===== src/rtl/keypad_scanner.sv =====
// 4x3 matrix keypad scanner: column drive, row synchronizer, frame classification
// and press/release debounce producing one-hot key levels plus a press pulse.
`timescale 1ns/1ps
module keypad_scanner #(
  parameter int SCAN_DIV = 4,
  parameter int DEBOUNCE = 3
) (
  input  logic       CLK,
  input  logic       RESET,
  input  logic [3:0] ROW,
  output logic [2:0] COL,
  output logic [9:0] BUTTON,
  output logic       STAR,
  output logic       HASH,
  output logic [3:0] KEY_CODE,
  output logic       KEY_VALID
);

  localparam int DW = (SCAN_DIV > 1) ? $clog2(SCAN_DIV) : 1;
  localparam logic [DW-1:0] DWELL_LAST = DW'(SCAN_DIV - 1);
  localparam logic [3:0] DB = 4'(DEBOUNCE);

  typedef enum logic [1:0] {IDLE, PRESS_DB, HELD, REL_DB} state_t;

  logic [3:0]    row_s1_q, row_s2_q;
  logic [DW-1:0] dwell_q, dwell_d;
  logic [1:0]    col_idx_q, col_idx_d;
  logic [2:0]    col_q, col_d;
  logic [11:0]   raw_q, raw_d;
  state_t        state_q, state_d;
  logic [3:0]    cand_q, cand_d;
  logic [3:0]    cnt_q, cnt_d;
  logic [11:0]   level_q, level_d;
  logic [3:0]    code_q, code_d;
  logic          valid_q, valid_d;

  logic          sample, frame_end;
  logic [11:0]   frame_raw;
  logic [3:0]    ones, single_key, cnt_inc, accept_key;
  logic          is_none, is_single, accept, release_key;

  // Raw vector bit index equals the key code of the key at (row, col).
  function automatic logic [3:0] key_of(input logic [1:0] r, input logic [1:0] c);
    int v;
    if (r != 2'd3) v = int'(r) * 3 + int'(c) + 1;
    else if (c == 2'd0) v = 10;
    else if (c == 2'd1) v = 0;
    else v = 11;
    return 4'(v);
  endfunction

  always_comb begin
    dwell_d     = dwell_q;
    col_idx_d   = col_idx_q;
    col_d       = col_q;
    raw_d       = raw_q;
    state_d     = state_q;
    cand_d      = cand_q;
    cnt_d       = cnt_q;
    level_d     = level_q;
    code_d      = code_q;
    valid_d     = 1'b0;
    frame_raw   = raw_q;
    ones        = 4'd0;
    single_key  = 4'd0;
    accept      = 1'b0;
    accept_key  = 4'd0;
    release_key = 1'b0;
    cnt_inc     = cnt_q + 4'd1;

    sample    = (dwell_q == DWELL_LAST);
    frame_end = sample && (col_idx_q == 2'd2);
    dwell_d   = sample ? '0 : dwell_q + 1'b1;

    if (sample) begin
      for (int r = 0; r < 4; r++) frame_raw[key_of(2'(r), col_idx_q)] = ~row_s2_q[r];
      raw_d     = frame_raw;
      col_idx_d = (col_idx_q == 2'd2) ? 2'd0 : col_idx_q + 2'd1;
      col_d     = ~(3'b001 << col_idx_d);
    end

    for (int i = 0; i < 12; i++) begin
      if (frame_raw[i]) begin
        ones       = ones + 4'd1;
        single_key = 4'(i);
      end
    end
    is_none   = (ones == 4'd0);
    is_single = (ones == 4'd1);

    if (frame_end) begin
      case (state_q)
        IDLE: begin
          if (is_single) begin
            cand_d = single_key;
            if (DB <= 4'd1) begin
              accept     = 1'b1;
              accept_key = single_key;
            end else begin
              state_d = PRESS_DB;
              cnt_d   = 4'd1;
            end
          end
        end
        PRESS_DB: begin
          if (is_single && single_key == cand_q) begin
            if (cnt_inc >= DB) begin
              accept     = 1'b1;
              accept_key = cand_q;
            end else begin
              cnt_d = cnt_inc;
            end
          end else begin
            state_d = IDLE;
            cnt_d   = 4'd0;
          end
        end
        HELD: begin
          if (is_none) begin
            if (DB <= 4'd1) release_key = 1'b1;
            else begin
              state_d = REL_DB;
              cnt_d   = 4'd1;
            end
          end
        end
        default: begin
          if (is_none) begin
            if (cnt_inc >= DB) release_key = 1'b1;
            else cnt_d = cnt_inc;
          end else begin
            state_d = HELD;
            cnt_d   = 4'd0;
          end
        end
      endcase
    end

    // Only a fresh acceptance pulses KEY_VALID; a bounce back to HELD keeps levels silently.
    if (accept) begin
      state_d = HELD;
      cnt_d   = 4'd0;
      code_d  = accept_key;
      level_d = 12'd1 << accept_key;
      valid_d = 1'b1;
    end
    if (release_key) begin
      state_d = IDLE;
      cnt_d   = 4'd0;
      level_d = 12'd0;
    end
  end

  always_ff @(posedge CLK or posedge RESET) begin
    if (RESET) begin
      row_s1_q  <= 4'hF;
      row_s2_q  <= 4'hF;
      dwell_q   <= '0;
      col_idx_q <= 2'd0;
      col_q     <= 3'b110;
      raw_q     <= 12'd0;
      state_q   <= IDLE;
      cand_q    <= 4'd0;
      cnt_q     <= 4'd0;
      level_q   <= 12'd0;
      code_q    <= 4'd0;
      valid_q   <= 1'b0;
    end else begin
      row_s1_q  <= ROW;
      row_s2_q  <= row_s1_q;
      dwell_q   <= dwell_d;
      col_idx_q <= col_idx_d;
      col_q     <= col_d;
      raw_q     <= raw_d;
      state_q   <= state_d;
      cand_q    <= cand_d;
      cnt_q     <= cnt_d;
      level_q   <= level_d;
      code_q    <= code_d;
      valid_q   <= valid_d;
    end
  end

  assign COL       = col_q;
  assign BUTTON    = level_q[9:0];
  assign STAR      = level_q[10];
  assign HASH      = level_q[11];
  assign KEY_CODE  = code_q;
  assign KEY_VALID = valid_q;

endmodule


===== config.mk =====
export PLATFORM = asap7
export DESIGN_NAME = keypad_scanner
export DESIGN_NICKNAME = d
export VERILOG_FILES = /design/src/rtl/keypad_scanner.sv
export SDC_FILE = /design/constraint.sdc
export NUM_CORES = 1
export LEC_CHECK = 0
export BUFFER_PORTS_ARGS = -buffer_cell BUFx2_ASAP7_75t_R
export CAP_MARGIN = 10
export CORE_ASPECT_RATIO = 1.75
export CORE_UTILIZATION = 33
export CORNER = TC
export CTS_CLUSTER_SIZE = 16
export DETAILED_ROUTE_END_ITERATION = 16
export GPL_TIMING_DRIVEN = 0
export SLEW_MARGIN = 20
export SYNTH_ARGS = -nofsm -noshare
export SYNTH_HDL_FRONTEND = slang
export SYNTH_SLANG_ARGS = --single-unit

===== constraint.sdc =====
# times in ps, capacitances in fF
create_clock -name CLK -period 1140 [get_ports CLK]
set_input_delay 228 -clock CLK [delete_from_list [all_inputs] [get_ports CLK]]
set_output_delay 228 -clock CLK [all_outputs]
set_load 1 [all_outputs]

==> flow_summary_export.csv, run 1 <==
group,metric,value,unit
clock_tree,cts_max_level,2,
run,cap_viol_max_count,0,
timing,relSlewSlack,57.9,%
critical_path,path_class,"reg2reg",
clock_tree,cts_setup_buffers,0,
die,die_width,11.6,um
route,via_per_inst,6.43,
critical_path,crit_path_start_kind,"flop",
clock_tree,clkLatencyLatePin,62,ps
route,route.detailed.drc,0,
place,dp_hpwl,889,um
finish,antennaDiodeCount,0,
critical_path,path_max_fanout,10,
timing,fmax,1.03,GHz
die,start_util,33.8,%
timing,fin_crit,972,ps
critical_path,r2r_slack,168,ps
timing,fin_tns_setup,0,ps
synth,yosys_warnings,1,
critical_path,rr_startpoint,"dwell_q[0]$_DFF_PP0_",
synth,ys_types,45,
route,drt_iter0_drc,92,
timing,fin_worst_skew,4.94,ps
power,p_leak,44.5,nW
finish,drive_above_1_share,30.6,%
clock_tree,cts_tree,"done",
route,drtAntennaViolNets,0,
die,core_area,157,um2
critical_path,path_delay_family,"adder cells",
timing,drv_slew,0,
critical_path,reg2regPathDepth,22,
finish,nFillCells,815,
global_route,grt_pass1_vias,3493,
critical_path,critical_path_required,1185,ps
timing,finalCritPeriodShare,85.3,%
power,ir_drop,0.871,mV
synth,synth.avg_cell_area,0.143,um2
route,vias,3725,
global_route,grt_max_degree,27,
timing,holdWs,44.7,ps
die,die_y,18.7,um
global_route,grt_use_total,6.25,%
die,io-pin-count,26,
die,rows,61,
critical_path,slowest_stage,"FAx1",
timing,finalSetupViolCount,0,
critical_path,end_kind,"flop",
route,avgRoutedWirePerCell,1.89,um
finish,final_util,39.7,%
clock_tree,cts_root_buf,"BUFx4",
hold_path,min_from,"row_s1_q[3]$_DFF_PP1_",
power,powerDensity,2080,nW/um2
clock_tree,max-clock-path-buffers,2,
clock_tree,numCtsBuffers,5,
die,die_area,217,um2
global_route,grt_overflow_total,0,
critical_path,crit_cells,22,
critical_path,path_cells,"BUFx6f -> NOR2x1 -> BUFx3 -> BUFx3 -> AO31x2 -> AND2x2 -> XNOR2x2 -> XOR2x2 -> FAx1 -> FAx1 -> INVx1 -> AO21x1 -> AO22x1 -> AND2x2 -> FAx1 -> XOR2x2 -> AO21x1 -> OA211x2 -> OA21x2 -> BUFx2 -> AND2x2 -> XNOR2x2",
timing,rsz0062_at_grt,"no",
critical_path,crit_arrival,1018,ps
clock_tree,clkSlewWorstSetupHoldPaths,32,ps
critical_path,timing.rr.end,"state_q[0]$_DFFE_PP0P_",
synth,synth_seq_cells,54,
place,io_buffers,25,
synth,synth_cells,369,
hold_path,min_to,"row_s2_q[3]$_DFF_PP1_",
synth,syn-cell-area,52.8,um2
critical_path,slowest_delay,109,ps
synth,yosysSeqAreaShare,38.7,%
clock_tree,ctsHoldBuffers,0,
critical_path,cp_num_buf_inv,5,
global_route,grt_pass1_wl,1.73,mm
timing,worst_pin_slew,135,ps
run_status,status,"finished clean",
synth,synth_ff_type,"DFFASRHQNx1",
route,totalWireLength,1.10,mm
hold_path,hp-class,"reg2reg",
hold_path,min_path_cells,1,
finish,nets,465,
clock_tree,cts_resized,0,
clock_tree,cts_sinks,54,
finish,area_delta_synth_final,17.7,%
place,gp_congestion,0.553,
timing,hold_viol,0,
synth,async_reset_ff_share,100,%
route,dr.pass1.iters,5,
==> through the flow <==
stage               power [W]  cells  instance area (um2)  setup WS, ps
floorplan           0.0000946    422                 55.2           275
global placement     0.000100    569                 60.5           188
detailed placement   0.000101    571                 61.2           184
CTS                  0.000130    579                 62.2           175
global route         0.000135    579                 62.2           135
finish               0.000130    579                 62.2           168
==> cells by family after synthesis <==
kind of cell | Yosys count | synth area share, %
AOI/OAI and AO/OA | 109 | 27.4
xor gates and xnor gates | 9 | 2.73
adders and majority gates | 3 | 1.16
buffers and inverters | 80 | 9.02
DFF | 54 | 38.7
other | 1 | 0.0828
and+or+nand+nor | 113 | 20.9
==> Yosys cell counts (2+ instances only) <==
cell type,n,area (um2)
AO31x2,8,1.87
AND2x2,13,1.14
NOR2x1,10,0.875
AND4x1,23,2.35
OR5x1,3,0.350
AOI211x1,5,0.875
AOI22x1,4,0.583
AND3x1,19,1.66
OA21x2,17,1.74
DFFASRHQNx1,54,20.5
NAND2x1,11,0.962
AO33x2,2,0.292
OR4x1,10,1.02
AO32x1,3,0.350
OA31x2,4,0.875
AO22x2,11,1.60
INVx1,57,2.49
OR2x2,4,0.350
OR3x1,12,1.05
AO21x1,20,1.75
XNOR2x2,5,0.802
NOR3x1,5,0.802
BUFx3,5,0.437
BUFx2,10,0.729
AO221x1,4,0.583
XOR2x2,4,0.642
INVx3,2,0.146
AO22x1,2,0.262
BUFx6f,4,0.583
AOI21x1,8,0.933
OAI21x1,8,0.933
FAx1,3,0.612
OA211x2,7,0.816
==> registers in the layout (all words and copies together), names as in the netlist <==
| register | flops |
|---|---|
| col_idx_q | 2 |
| row_s2_q | 4 |
| dwell_q | 2 |
| KEY_VALID | 1 |
| row_s1_q | 4 |
| raw_q | 12 |
| cnt_q | 4 |
| state_q | 2 |
| KEY_CODE | 4 |
| cand_q | 4 |
| level_q | 12 |
| COL | 3 |
==> final cells by class <==
| cell class | instances | area (um2) | share of cell area (%) |
|---|---|---|---|
| tie | 54 | 2.36 | 3.80 |
| inverter | 59 | 2.65 | 4.27 |
| buffer | 21 | 2.13 | 3.42 |
| clock buffer | 5 | 0.510 | 0.820 |
| clock inverter | 3 | 0.496 | 0.797 |
| timing repair buffer | 27 | 2.46 | 3.96 |
| sequential | 54 | 20.5 | 32.9 |
| multi-input combinational | 234 | 27.6 | 44.3 |
| tap | 122 | 3.56 | 5.72 |
==> placed cells by master, fill, tap and decap left out, types with 7 or more instances in the layout <==
cell type	instances
TIEHIx1	54
NAND2x1	11
INVx1	56
AND3x1	19
NOR2x1	10
DFFASRHQNx1	54
OA21x2	17
OR3x1	12
AO21x1	20
OAI21x1	8
OA211x2	7
AO22x2	11
AOI21x1	8
AO31x2	8
AND4x1	23
BUFx2	35
AND2x2	13
OR4x1	10
==> worst max-delay path by stage <==
stage                              start                      to  slack (ps)
finish              dwell_q[0]$_DFF_PP0_  state_q[0]$_DFFE_PP0P_         168
global route        dwell_q[0]$_DFF_PP0_  state_q[0]$_DFFE_PP0P_         135
CTS                 dwell_q[0]$_DFF_PP0_  state_q[0]$_DFFE_PP0P_         175
detailed placement  dwell_q[0]$_DFF_PP0_  state_q[0]$_DFFE_PP0P_         184
global placement    dwell_q[0]$_DFF_PP0_  state_q[0]$_DFFE_PP0P_         188
floorplan           dwell_q[0]$_DFF_PP0_  state_q[0]$_DFFE_PP0P_         275
==> layer usage <==
metal	vias up	global-route usage [%]	wire length [um]
M1	1431	-	-
M2	2153	10.4	342
M3	115	16.3	683
M4	26	1.18	43
M5	0	1.84	25
M6	0	0	0
M7	-	0	0
==> power by group <==
| part | switching, W | internal (W) |
|---|---|---|
| sequential | 0.00000375 | 0.0000440 |
| clock | 0.0000197 | 0.00000964 |
| combinational | 0.0000282 | 0.0000243 |
| total | 0.0000517 | 0.0000779 |
==> worst register-to-register path: stages (launching register included) <==
cell         delay, ps
DFFASRHQNx1         71
BUFx6f              28
NOR2x1              14
BUFx3               30
BUFx3               35
AO31x2              31
AND2x2              27
XNOR2x2             37
XOR2x2              36
FAx1               109
FAx1                93
INVx1               39
AO21x1              36
AO22x1              31
AND2x2              24
FAx1               103
XOR2x2              48
AO21x1              20
OA211x2             36
OA21x2              24
BUFx2               28
AND2x2              27
XNOR2x2             28
Power figures use the tool's default switching activity.
==> run 2, diff against run 1 <==
REMOVE_ABC_BUFFERS = 1   (was not set)
==> run 2 against run 1 <==
Die area did not move. Highest routed layer unchanged. Power fell by 0.86%. Sequential cell count did not move. Wire length fell by 5.4%. Worst hold slack improved by 0.26 ps. Non-clock buffer count fell by 21. First-iteration DRC count fell by 9.8%.
==> flow_summary_export.csv, run 2 (synthesized netlist as in run 1, its figures left out) <==
group,metric,value,unit
power,powerDensity,2150,nW/um2
timing,drv_slew,0,
clock_tree,cts_max_level,2,
critical_path,end_kind,"flop",
finish,drive_above_1_share,27.3,%
timing,fin_worst_skew,5.28,ps
finish,antennaDiodeCount,0,
die,die_y,18.7,um
timing,worst_pin_slew,222,ps
timing,relSlewSlack,30.5,%
timing,rsz0062_at_grt,"no",
clock_tree,clkSlewWorstSetupHoldPaths,33,ps
finish,final_cell_mix,"56 x INVx1, 54 x DFFASRHQNx1, 54 x TIEHIx1, 25 x BUFx2, 23 x AND4x1",
route,avgRoutedWirePerCell,1.86,um
global_route,grt_pass1_wl,1.65,mm
clock_tree,cts_root_buf,"BUFx4",
place,gp_congestion,0.550,
global_route,grt_pass1_vias,3433,
timing,finalCritPeriodShare,93.4,%
timing,finalSetupViolCount,0,
global_route,grt_use_total,5.86,%
timing,fin_tns_setup,0,ps
die,io-pin-count,26,
finish,final_area,59.9,um2
route,totalWireLength,1.04,mm
timing,hold_viol,0,
die,core_area,157,um2
critical_path,slowest_stage,"DFFASRHQNx1",
route,m4_wirelength,40,um
place,io_buffers,25,
route,drt-m2-wl,332,um
timing,fin_crit,1065,ps
critical_path,slowest_delay,158,ps
place,placedInstanceArea,59.1,um2
critical_path,crit_path_start_kind,"flop",
clock_tree,ctsHoldBuffers,0,
run_status,status,"finished clean",
timing,finalWorstSetupSlack,75.1,ps
die,die_area,217,um2
critical_path,critical_path_required,1184,ps
route,drtAntennaViolNets,0,
critical_path,crit_arrival,1109,ps
die,die_width,11.6,um
power,p_leak,39.5,nW
route,drt_iter0_drc,83,
critical_path,path_delay_family,"compound AO/OA/AOI/OAI gates",
timing,fmax,0.939,GHz
route,wl_m3,642,um
clock_tree,cts_resized,0,
route,dr.pass1.iters,3,
route,via_per_inst,6.45,
hold_path,hp-class,"reg2reg",
power,ir_drop,0.618,mV
clock_tree,cts_tree,"done",
route,route.detailed.drc,0,
finish,reg_top3,"level_q x12, raw_q x12",
run,cap_viol_max_count,0,
finish,final_common_cell,"INVx1",
die,rows,61,
place,dp_hpwl,821,um
clock_tree,numCtsBuffers,5,
finish,nFillCells,785,
die,start_util,33.8,%
clock_tree,max-clock-path-buffers,2,
finish,nets,444,
clock_tree,clkLatencyLatePin,62,ps
critical_path,cp_num_buf_inv,3,
finish,area_delta_synth_final,13.3,%
global_route,grt_max_degree,27,
route,vias,3601,
critical_path,path_max_fanout,23,
global_route,grt_overflow_total,0,
critical_path,path_class,"reg2reg",
critical_path,path_cells,"INVx1 -> OR4x1 -> AND2x2 -> XNOR2x2 -> XOR2x2 -> FAx1 -> FAx1 -> INVx1 -> AO21x1 -> AO22x1 -> AND2x2 -> FAx1 -> INVx1 -> OA31x2 -> AO32x1 -> AO32x2 -> AND4x1 -> OAI21x1 -> AO22x1",
clock_tree,cts_sinks,54,
place,preCtsSetupSlack,85.8,ps
clock_tree,cts_setup_buffers,0,
run 2: cell types whose count changed in the layout (fill, tap and decap cells not counted), sizes merged:
cell	change
BUF	-21
INV	+1
CKINVDC	-1
run 2: layout make-up:
class / instances / area [um2] / share of cell area [%]
multi-input combinational: 234 / 27.6 / 46.0
sequential: 54 / 20.5 / 34.2
tap: 122 / 3.56 / 5.94
inverter: 59 / 2.65 / 4.43
timing repair buffer: 27 / 2.46 / 4.11
tie: 54 / 2.36 / 3.94
clock buffer: 5 / 0.510 / 0.852
clock inverter: 3 / 0.306 / 0.511
run 2: through the flow:
step	hold slack (ps)	utilization [%]	instances	power (W)
finish	44.9	38.3	558	0.000129
global route	45.8	38.3	558	0.000134
CTS	45.5	38.3	558	0.000130
detailed placement	47.2	37.7	550	0.000100
global placement	46.9	37.3	548	0.0000990
floorplan	46.6	-	401	0.0000937
run 2: worst paths after layout:
check,depth (start not counted),from,end,slack [ps]
min in group asynchronous,2,RESET,dwell_q[1]$_DFF_PP0_,170
max in group asynchronous,3,RESET,row_s2_q[2]$_DFF_PP1_,888
max reg2reg,19,col_idx_q[1]$_DFFE_PP0P_,level_q[10]$_DFFE_PP0P_,75
min,1,row_s1_q[3]$_DFF_PP1_,row_s2_q[3]$_DFF_PP1_,45
max,19,col_idx_q[1]$_DFFE_PP0P_,level_q[10]$_DFFE_PP0P_,75
min reg2reg,1,row_s1_q[3]$_DFF_PP1_,row_s2_q[3]$_DFF_PP1_,45
run 2: layer usage:
layer | track usage (%) | vias up | part of all wire [%]
M5 | 1.51 | 0 | 2.0
M1 | - | 1389 | -
M7 | 0 | - | 0
M2 | 10.1 | 2084 | 32
M6 | 0 | 0 | 0
M4 | 1.03 | 20 | 3.9
M3 | 15.2 | 108 | 62
run 2: power by group:
group	switching [W]	internal, W
Clock	0.0000200	0.00000969
Sequential	0.00000475	0.0000440
Combinational	0.0000265	0.0000235
Total	0.0000513	0.0000772
